[src/rtl/serial_add_if.sv]
// Handshake bundle between a sequencer and the bit-serial add/subtract controller.
interface serial_add_if #(
    parameter int WIDTH = 8
);
    logic             start;
    logic             sub;
    logic [WIDTH-1:0] op_a;
    logic [WIDTH-1:0] op_b;
    logic             busy;
    logic             done;
    logic [WIDTH-1:0] sum;
    logic             cout;
    logic             ovf;

    modport master (
        output start, sub, op_a, op_b,
        input  busy, done, sum, cout, ovf
    );

    modport slave (
        input  start, sub, op_a, op_b,
        output busy, done, sum, cout, ovf
    );
endinterface

[src/rtl/serial_add_ctrl.sv]
// Bit-serial add/subtract: operands stream LSB-first through one shared 1-bit full adder,
// the carry is held between cycles and the result is assembled in a shift register.
module full_add (
    input  logic a,
    input  logic b,
    input  logic ci,
    output logic s,
    output logic co
);
    assign s  = a ^ b ^ ci;
    assign co = (a & b) | (ci & (a ^ b));
endmodule

module serial_add_ctrl #(
    parameter int WIDTH = 8
) (
    input  logic         clk,
    input  logic         rst,
    serial_add_if.slave  bus
);
    localparam int CW = $clog2(WIDTH);

    typedef enum logic [1:0] {IDLE, SHIFT, DONE} state_t;

    state_t           state_reg;
    logic [WIDTH-1:0] a_sr_reg;
    logic [WIDTH-1:0] b_sr_reg;
    logic [WIDTH-1:0] sum_reg;
    logic [CW-1:0]    count_reg;
    logic             carry_reg;
    logic             busy_reg;
    logic             done_reg;
    logic             cout_reg;
    logic             ovf_reg;

    logic fa_s;
    logic fa_co;
    logic last_bit;

    full_add u_full_add (
        .a  (a_sr_reg[0]),
        .b  (b_sr_reg[0]),
        .ci (carry_reg),
        .s  (fa_s),
        .co (fa_co)
    );

    assign last_bit = (count_reg == CW'(WIDTH - 1));

    always_ff @(posedge clk) begin
        if (rst) begin
            state_reg <= IDLE;
            a_sr_reg  <= '0;
            b_sr_reg  <= '0;
            sum_reg   <= '0;
            count_reg <= '0;
            carry_reg <= 1'b0;
            busy_reg  <= 1'b0;
            done_reg  <= 1'b0;
            cout_reg  <= 1'b0;
            ovf_reg   <= 1'b0;
        end else begin
            case (state_reg)
                IDLE, DONE: begin
                    done_reg <= 1'b0;
                    if (bus.start) begin
                        // Subtraction is A + ~B + 1: invert B and seed the carry with 1.
                        a_sr_reg  <= bus.op_a;
                        b_sr_reg  <= bus.sub ? ~bus.op_b : bus.op_b;
                        carry_reg <= bus.sub;
                        count_reg <= '0;
                        sum_reg   <= '0;
                        cout_reg  <= 1'b0;
                        ovf_reg   <= 1'b0;
                        busy_reg  <= 1'b1;
                        state_reg <= SHIFT;
                    end else begin
                        state_reg <= IDLE;
                    end
                end
                SHIFT: begin
                    sum_reg   <= {fa_s, sum_reg[WIDTH-1:1]};
                    carry_reg <= fa_co;
                    a_sr_reg  <= a_sr_reg >> 1;
                    b_sr_reg  <= b_sr_reg >> 1;
                    count_reg <= count_reg + CW'(1);
                    if (last_bit) begin
                        // Signed overflow: carry into the MSB differs from carry out of it.
                        cout_reg  <= fa_co;
                        ovf_reg   <= carry_reg ^ fa_co;
                        busy_reg  <= 1'b0;
                        done_reg  <= 1'b1;
                        state_reg <= DONE;
                    end
                end
                default: state_reg <= IDLE;
            endcase
        end
    end

    assign bus.busy = busy_reg;
    assign bus.done = done_reg;
    assign bus.sum  = sum_reg;
    assign bus.cout = cout_reg;
    assign bus.ovf  = ovf_reg;
endmodule

[src/flat_wrapper.sv]
// flat-port wrapper written by rule: the top's interface ports become plain ports
module serial_add_ctrl_flat 
#(
    parameter int WIDTH = 8
)
  (clk, rst, bus_start, bus_sub, bus_op_a, bus_op_b, bus_busy, bus_done, bus_sum, bus_cout, bus_ovf);
  serial_add_if #(.WIDTH(WIDTH)) bus_i ();
  input  logic clk;
  input  logic rst;
  input wire logic [$bits(bus_i.start)-1:0] bus_start;
  input wire logic [$bits(bus_i.sub)-1:0] bus_sub;
  input wire logic [$bits(bus_i.op_a)-1:0] bus_op_a;
  input wire logic [$bits(bus_i.op_b)-1:0] bus_op_b;
  output wire logic [$bits(bus_i.busy)-1:0] bus_busy;
  output wire logic [$bits(bus_i.done)-1:0] bus_done;
  output wire logic [$bits(bus_i.sum)-1:0] bus_sum;
  output wire logic [$bits(bus_i.cout)-1:0] bus_cout;
  output wire logic [$bits(bus_i.ovf)-1:0] bus_ovf;
  assign bus_i.start = bus_start;
  assign bus_i.sub = bus_sub;
  assign bus_i.op_a = bus_op_a;
  assign bus_i.op_b = bus_op_b;
  assign bus_busy = bus_i.busy;
  assign bus_done = bus_i.done;
  assign bus_sum = bus_i.sum;
  assign bus_cout = bus_i.cout;
  assign bus_ovf = bus_i.ovf;
  serial_add_ctrl #(.WIDTH(WIDTH)) u_core (.clk(clk), .rst(rst), .bus(bus_i));
endmodule
[config.mk]
export PLATFORM = ihp-sg13g2
export DESIGN_NAME = serial_add_ctrl_flat
export DESIGN_NICKNAME = d
export VERILOG_FILES = /design/src/rtl/serial_add_if.sv /design/src/rtl/serial_add_ctrl.sv /design/src/flat_wrapper.sv
export SDC_FILE = /design/constraint.sdc
export NUM_CORES = 1
export LEC_CHECK = 0
export ABC_AREA = 0
export BUFFER_PORTS_ARGS = -buffer_cell sg13g2_buf_2
export CAP_MARGIN = 5
export CORE_MARGIN = 20
export CORE_UTILIZATION = 45
export DETAILED_ROUTE_END_ITERATION = 10
export HOLD_SLACK_MARGIN = 0.12
export PLACE_DENSITY = 0.64
export RECOVER_POWER = 100
export SLEW_MARGIN = 30
export SYNTH_ARGS = -nofsm -noshare
export SYNTH_HDL_FRONTEND = slang
export SYNTH_SLANG_ARGS = --single-unit
[constraint.sdc]
create_clock -name clk -period 1.6 [get_ports clk]
set_clock_uncertainty 0.1 [all_clocks]
set_input_delay 0.24 -clock clk [delete_from_list [all_inputs] [get_ports clk]]
set_output_delay 0.24 -clock clk [all_outputs]
set_load 0.02 [all_outputs]
==> results of run 1 <==
[cells in the mapped netlist]
cell type,n
nand3b_1,1
a22oi_1,24
tiehi,1
o21ai_1,1
xnor2_1,2
buf_8,3
xor2_1,9
a21oi_2,12
nor3_1,3
buf_2,2
nand3_1,5
or2_1,1
nor2_1,20
nand2_2,11
nor2b_1,3
a21oi_1,10
buf_4,2
nand2b_1,3
nand2_1,6
mux2_1,1
buf_1,5
nor2_2,1
dfrbpq_1,34
[through the flow]
step	hold slack, ns	area (um^2)	std cells	power (uW)	worst slack, ns
floorplan	0.1773	3248	193	1352	0.6185
global placement	0.1873	3484	227	1380	0.3811
detailed placement	0.1952	3484	227	1386	0.3623
CTS	0.1235	3680	244	1812	0.3582
global route	0.1321	3612	244	1860	0.2748
finish	0.1328	3612	244	1789	0.3666
[worst max-delay path, stage by stage, from the launching register on]
cell and delay [ns]:
dfrbpq_1 0.21, nor2b_1 0.27, nor2_1 0.20, buf_1 0.18, a22oi_1 0.11, nor2_1 0.05
[kinds of logic after synthesis]
logic type	after synthesis	share of synthesized area, %
multiplexers	1	0.6033
buffers and inverters	12	5.128
flip-flops	34	55.38
AO/OA/AOI/OAI	47	17.77
other	1	0.2413
XOR/XNOR	11	5.309
AND/OR/NAND/NOR	54	15.57
[report_power, final]
group | switching [uW] | total [uW] | internal [uW]
Clock | 202 | 420 | 217
Sequential | 19.0 | 1220 | 1200
Combinational | 91.8 | 153 | 61.2
[layer usage]
layer / vias to the layer above / track usage [%]
Metal1: 716 / -
Metal2: 551 / 14.09
Metal3: 17 / 8.071
Metal4: 0 / 0
Metal5: - / 0
[how the worst max path moves through the flow]
stage,startpoint,end,slack [ns],cells after the start
5_1_grt,u_core.state_reg[0],u_core.a_sr_reg[7],0.27,5
3_3_place_gp,u_core.state_reg[0],u_core.a_sr_reg[7],0.38,5
2_1_floorplan,bus_start,u_core.b_sr_reg[1],0.62,5
4_1_cts,u_core.state_reg[0],u_core.b_sr_reg[7],0.36,5
3_5_place_dp,bus_start,u_core.b_sr_reg[4],0.36,6
6_report,u_core.state_reg[0],u_core.b_sr_reg[7],0.37,5
[area by class of cell]
| cell class | instances | area share (%) |
|---|---|---|
| Sequential cell | 34 | 46.11 |
| Multi-Input combinational cell | 113 | 31.49 |
| Clock buffer | 9 | 3.616 |
| Timing Repair Buffer | 48 | 11.05 |
| Clock inverter | 6 | 0.9041 |
| Tie cell | 34 | 6.831 |
==> impl_metrics.tcl, run 1 <==
set metrics [dict create \
    setup_viol 0 \
    htreeDepth 3 \
    ys_warn_count 1 \
    clkTransAtPathRegs_ns 0.04 \
    ys_top_cells_by_area "dfrbpq_1, a22oi_1, a21oi_2, nor2_1, xor2_1" \
    wirelength_um 5293 \
    wl_per_cell_um 21.69 \
    synth_top_area_share_pct 55.38 \
    fin_nets 260 \
    netlist_area_um2 3008 \
    drtIter0Drc 87 \
    r2r_end "u_core.b_sr_reg[7]" \
    rsz0062_at_grt "no" \
    grt_max_degree 9 \
    wl_metal4_um 73 \
    die_w_um 121.8 \
    postCtsSetupRepairBufs 0 \
    syn_to_final_growth_pct 20.08 \
    worst_ep_required_time_ns 1.60 \
    globalRoute.totalOverflow 0 \
    max-cap-violations 0 \
    hold_path_class "in2reg" \
    ant_nets 0 \
    slew_violations 0 \
    drcViolationCount 0 \
    route.metal3.wl_um 2190 \
    fin_setup_tns_ns 0 \
    cts-root-buf "buf_4" \
    vias 1284 \
    die_area_um2 14830 \
    num_rows 20 \
    regToRegSetupSlack_ns 0.37 \
    avgViaCountPerCell 5.262 \
    antenna_found_initial 0 \
    worstReg2RegStart "u_core.state_reg[0]" \
    hold_depth 3 \
    drive_gt1_share_pct 15.98 \
    min_period_ns 1.233 \
    final_util_pct 58.56 \
    fillCellCount 355 \
    leakage_uw 0.1704 \
    critPathMaxFanout 8 \
    initial_core_util_pct 48.76 \
    core_region_area_um2 6169 \
    grt_pass1_vias 1420 \
    ys_ff_latch 34 \
    final_cell_mix "dfrbpq_1, tiehi, buf_1" \
    cts.sinks 34 \
    status "completed" \
    slew_headroom_pct 89.74 \
    hold_viol_final 0 \
    gp_congestion 0.4861 \
    cts_buffers 9 \
    syn_area_per_cell_um2 18.80 \
    period_share_pct 77.09 \
    hp-start "bus_op_a[0]" \
    worstSkewPairLatency_ns 0.22 \
    fmax_mhz 810.8 \
    worstRegToRegCells 5 \
    highest_layer "Metal4" \
    grt_use_total_pct 5.358 \
    drv_fanout 0 \
    peakVddDrop_mv 2.751 \
    critPathLaunchType "flip-flop" \
    end_kind "flip-flop" \
    dp_hpwl_um 4112 \
    arrival_ns 1.23 \
    critical_path_class "reg2reg" \
    tap_cells 0 \
    register_area_um2 1666 \
    antenna_cells 0 \
    metal2_length_um 3029 \
    synthCells 160 \
    synth_cell_types 23 \
    fp.dieH_um 121.8 \
    synth_area_leader_cell "dfrbpq_1" \
    cts_resized 0 \
    io_pins 32 \
    drt-pass1-iter-count 4 \
    worst_pin_slew_ns 0.2571 \
    ctsHoldBuffers 2 \
    p_per_area_nw_per_um2 495.2 \
    seq_area_frac_synth_pct 55.38 \
    grt_pass1_wl_um 8589 \
    io_buffers 31 \
    holdPathEnd "u_core.a_sr_reg[0]" \
    cts_tree "done" \
    cts.path.max_buffers 2 \
    multi_input_area_um2 1138 \
]
(Power assumes the default switching activity.)
==> run 2: changes to the inputs <==
Settings changed: ABC_AREA 0 to 1, PLACE_DENSITY 0.64 to 0.63.
Clock period 1.6 ns to 1.2 ns, I/O delays scaled along.
==> run 2 against run 1 <==
  * Non-clock buffer count increased by 8
  * Hold slack improved by 0.0094 ns
  * Sequential share of layout area shrank 3.6 points
  * Global-route usage barely moved
  * Design area rose by 8.6%
  * Highest routed layer unchanged
==> impl_metrics.tcl, run 2 <==
set metrics [dict create \
    status "completed" \
    num_rows 21 \
    worst_ep_required_time_ns 1.20 \
    synth_cell_types 24 \
    io_buffers 31 \
    synth_area_leader_cell "dfrbpq_1" \
    rsz0062_at_grt "no" \
    tap_cells 0 \
    yosys.area_share.simple_pct 18.94 \
    hold_path_class "in2reg" \
    final_cell_mix "dfrbpq_1, tiehi, buf_1" \
    cts.path.max_buffers 2 \
    arrival_ns 1.13 \
    drtIter0Drc 31 \
    final_util_pct 59.86 \
    critPathLaunchType "primary input" \
    die_area_um2 15140 \
    globalRoute.totalOverflow 0 \
    fin_setup_tns_ns 0 \
    p_per_area_nw_per_um2 621.0 \
    initial_core_util_pct 47.37 \
    fmax_mhz 879.1 \
    gp_congestion 0.4982 \
    ys_ff_latch 34 \
    wirelength_um 5360 \
    synthCells 181 \
    synth_commonest_cells "dfrbpq_1, nor2_1, nand2_1" \
    hold_viol_final 0 \
    timing.hold.ws_ns 0.1423 \
    ys_top_cells_by_area "dfrbpq_1, a22oi_1, nand2_2, nor2_1, a21oi_2" \
    critPathMaxFanout 7 \
    drcViolationCount 0 \
    pre_cts_slack_ns 0.1721 \
    leakage_uw 0.1807 \
    worst_pin_slew_ns 0.1929 \
    seq_area_frac_synth_pct 53.67 \
    syn_to_final_growth_pct 26.36 \
    avgViaCountPerCell 5.000 \
    cts.sinks 34 \
    vias 1380 \
    grt_max_degree 9 \
    ys_warn_count 1 \
    core_region_area_um2 6554 \
    synth_compound_area_share_pct 16.29 \
    antenna_cells 0 \
    dp_hpwl_um 4096 \
    yosys.cell_count.top_type "dfrbpq_1" \
    synth_xor_area_share_pct 3.741 \
    wl_per_cell_um 19.42 \
    critical_path_class "in2reg" \
    cts-root-buf "buf_4" \
    grt_pass1_wl_um 8964 \
    drv_fanout 0 \
    worstSkewPairLatency_ns 0.22 \
    peakVddDrop_mv 7.420 \
    grt_pass1_vias 1482 \
    synth_mux_area_share_pct 0 \
    antenna_found_initial 0 \
    drt-pass1-iter-count 4 \
    ant_nets 0 \
    end_kind "flip-flop" \
    io_pins 32 \
    postCtsSetupRepairBufs 0 \
    period_share_pct 94.80 \
    cts_buffers 9 \
    synth_top_area_share_pct 53.67 \
    drive_gt1_share_pct 21.74 \
    slew_violations 0 \
    htreeDepth 3 \
    setup_viol 0 \
    die_w_um 123.1 \
    fin_ws_ns 0.06244 \
    synth_flop_cell "dfrbpq_1" \
    cts_tree "done" \
    fillCellCount 365 \
    fin_nets 292 \
    synth_comb_area_leader "simple AND/OR/NAND/NOR gates" \
    syn_area_per_cell_um2 17.15 \
    max-cap-violations 0 \
    grt_use_total_pct 5.330 \
    fp.dieH_um 123.1 \
    slew_headroom_pct 92.31 \
    netlist_area_um2 3104 \
    min_period_ns 1.138 \
    clkTransAtPathRegs_ns 0.04 \
]
[run 2: cell count changes after synthesis, sizes merged, moves of 4 or more]
cell / change
a21oi: -5
a22oi: -5
inv: +14
nand2: +19
nand3: -4
o21ai: +9
[run 2: worst max-delay path, cell delays in order]
cell,delay (ns)
dlygate4sd3_1,0.36
buf_2,0.08
nand2_2,0.07
nand2_2,0.07
buf_1,0.15
o21ai_1,0.11
nor2b_1,0.05
nor2_1,0.06
[run 2: final timing paths]
| path | from | to | slack, ns | depth (start not counted) |
|---|---|---|---|---|
| min | bus_op_b[2] | u_core.b_sr_reg[2] | 0.14 | 4 |
| max | bus_start | u_core.b_sr_reg[5] | 0.06 | 8 |
| max reg2reg | u_core.state_reg[0] | u_core.b_sr_reg[1] | 0.13 | 5 |
| min reg2reg | u_core.bus.busy | u_core.bus.busy | 0.20 | 2 |
[run 2: layer usage]
| layer | vias to the layer above | share of wire (%) | global-route usage [%] | wire length, um |
|---|---|---|---|---|
| Metal3 | 18 | 42 | 8.560 | 2263 |
| Metal5 | - | 0 | 0 | 0 |
| Metal1 | 780 | - | - | - |
| Metal2 | 582 | 57 | 13.35 | 3033 |
| Metal4 | 0 | 1.2 | 0 | 63 |
[run 2: power by group]
part / total [uW] / switching [uW] / internal (uW)
combinational: 245 / 139 / 106
sequential: 1630 / 25.0 / 1600
clock: 566 / 276 / 289
total: 2440 / 440 / 2000
[run 2: through the flow]
stage	instance area, um^2	std cells	power (uW)
after detailed placement	3609	250	1870
after global placement	3609	250	1866
final	3923	276	2436
after floorplan	3344	214	1813
after global routing	3923	276	2533
after CTS	3952	276	2457
[run 2: final cells by class]
| cell class | count | area (um^2) | share of cell area, % |
|---|---|---|---|
| clock buffer | 9 | 130.6 | 3.330 |
| clock inverter | 6 | 32.66 | 0.8326 |
| inverter | 14 | 90.72 | 2.313 |
| multi-input combinational | 123 | 1207 | 30.76 |
| sequential | 34 | 1666 | 42.46 |
| tie | 34 | 246.8 | 6.290 |
| timing repair buffer | 56 | 549.8 | 14.01 |
[run 2: logic make-up (layout without fill, tap and decap cells)]
logic type | after synthesis | count (layout)
simple gates | 69 | 69
compound gates | 46 | 46
flops | 34 | 34
buf+inv | 23 | 85
xor+xnor | 8 | 8
other cells | 1 | 34
[run 2: what timing repair did]
item,CTS,global route
resized for setup,0,1
setup endpoints to repair,0,1
endpoints found under the hold margin,13,0
hold buffers,11,0
==> run 3: changes to the inputs <==
Settings changed: BUFFER_PORTS_ARGS -buffer_cell sg13g2_buf_2 to -buffer_cell sg13g2_buf_4.
==> run 3 against run 2 <==
  * Critical endpoint is now u_core.bus.busy
  * Clock power is 0.9% higher
  * Largest power group unchanged
  * Design area is 3.0% higher
  * Register-to-register slack worse by 0.05 ns
  * Largest cell class unchanged
  * Non-clock buffer count is 3 higher
==> impl_metrics.tcl, run 3 (synthesized netlist as in run 2, its figures left out) <==
set metrics [dict create \
    tap_cells 0 \
    cts-root-buf "buf_4" \
    place_inst 249 \
    wl_metal4_um 80 \
    rsz0062_at_grt "no" \
    worstSkewPairLatency_ns 0.23 \
    wirelength_um 5528 \
    critical_path_class "reg2reg" \
    placed_cell_area_um2 3769 \
    grt_pass1_wl_um 9244 \
    peakVddDrop_mv 10.00 \
    avgViaCountPerCell 5.090 \
    vias 1420 \
    period_share_pct 93.02 \
    fin_area_um2 4039 \
    drive_gt1_share_pct 20.79 \
    fin_setup_tns_ns 0 \
    layout.cells.non_filler 279 \
    cts_tree "done" \
    cts_resized 0 \
    hold_viol_final 0 \
    critPathMaxFanout 5 \
    grt_use_total_pct 5.529 \
    htreeDepth 3 \
    initial_core_util_pct 47.37 \
    drcViolationCount 0 \
    pre_cts_slack_ns 0.1750 \
    grt_pass1_vias 1483 \
    wl_per_cell_um 19.81 \
    critPathLaunchType "flip-flop" \
    drt-pass1-iter-count 4 \
    die_w_um 123.1 \
    max-cap-violations 0 \
    end_kind "flip-flop" \
    cts.sinks 34 \
    clkTransAtPathRegs_ns 0.04 \
    io_pins 32 \
    route.metal3.wl_um 2295 \
    fillCellCount 350 \
    fin_ws_ns 0.08378 \
    setup_viol 0 \
    metal2_length_um 3152 \
    ant_nets 0 \
    arrival_ns 1.11 \
    status "completed" \
    leakage_uw 0.1776 \
    worst_pin_slew_ns 0.2232 \
    globalRoute.totalOverflow 0 \
    highest_layer "Metal4" \
    slew_violations 0 \
    hold_path_class "in2reg" \
    fin_nets 295 \
    gp_congestion 0.4965 \
    antenna_cells 0 \
    p_per_area_nw_per_um2 609.1 \
    totalPowerFinal_uw 2460 \
    cts_buffers 9 \
    core_region_area_um2 6554 \
    worst_ep_required_time_ns 1.20 \
    drv_fanout 0 \
    fp.dieH_um 123.1 \
    die_area_um2 15140 \
    num_rows 21 \
    final_cell_mix "dfrbpq_1, tiehi, buf_4" \
    cts.path.max_buffers 2 \
    grt_max_degree 9 \
    io_buffers 31 \
    min_period_ns 1.116 \
    fmax_mhz 895.9 \
    dp_hpwl_um 4050 \
    drtIter0Drc 67 \
    slew_headroom_pct 91.10 \
    syn_to_final_growth_pct 30.10 \
    antenna_found_initial 0 \
]
## run 3: layer usage
metal	global-route usage, %	vias up
Metal3	7.799	22
Metal2	15.28	611
Metal5	0	-
Metal4	0	0
Metal1	-	787
## run 3: path summary, 6_finish.rpt
check                            from            endpoint  slack [ns]  cells past startpoint
setup / recovery  u_core.state_reg[0]     u_core.bus.busy        0.08                      5
hold / removal                bus_sub  u_core.b_sr_reg[7]        0.12                      3
setup reg to reg  u_core.state_reg[0]     u_core.bus.busy        0.08                      5
hold reg to reg       u_core.bus.cout     u_core.bus.cout        0.21                      2
## run 3: stage by stage
stage,hold slack (ns),utilization [%]
after global placement,0.1949,57.50
after global routing,0.1314,61.63
after floorplan,0.1768,-
final,0.1225,61.63
after detailed placement,0.1990,57.50
after CTS,0.1245,62.98
## run 3: final cells by class
| cell class | instances | area, um^2 | area share (%) |
|---|---|---|---|
| flip-flops and latches | 34 | 1666 | 41.24 |
| multi-input cells | 123 | 1199 | 29.69 |
| repair buffers | 59 | 671.3 | 16.62 |
| tie cells | 34 | 246.8 | 6.110 |
| clock buffers | 9 | 130.6 | 3.235 |
| inverters | 14 | 92.53 | 2.291 |
| clock inverters | 6 | 32.66 | 0.8086 |
## run 3: timing repair
| item | 4_1_cts | 5_1_grt |
|---|---|---|
| setup endpoints to repair | 0 | 1 |
| hold endpoints to repair | 12 | 0 |
| hold buffers | 12 | 0 |
| setup buffers | 0 | 4 |
## run 3: power by group
part | switching (uW) | internal, uW
combinational | 142 | 121
sequential | 25.1 | 1600
clock | 282 | 289
total | 449 | 2010
## run 3: critical path, stage by stage, from the launching register on
cell,delay (ns)
dfrbpq_1,0.22
inv_4,0.03
nand2_2,0.07
buf_1,0.09
dlygate4sd3_1,0.40
a21oi_1,0.09
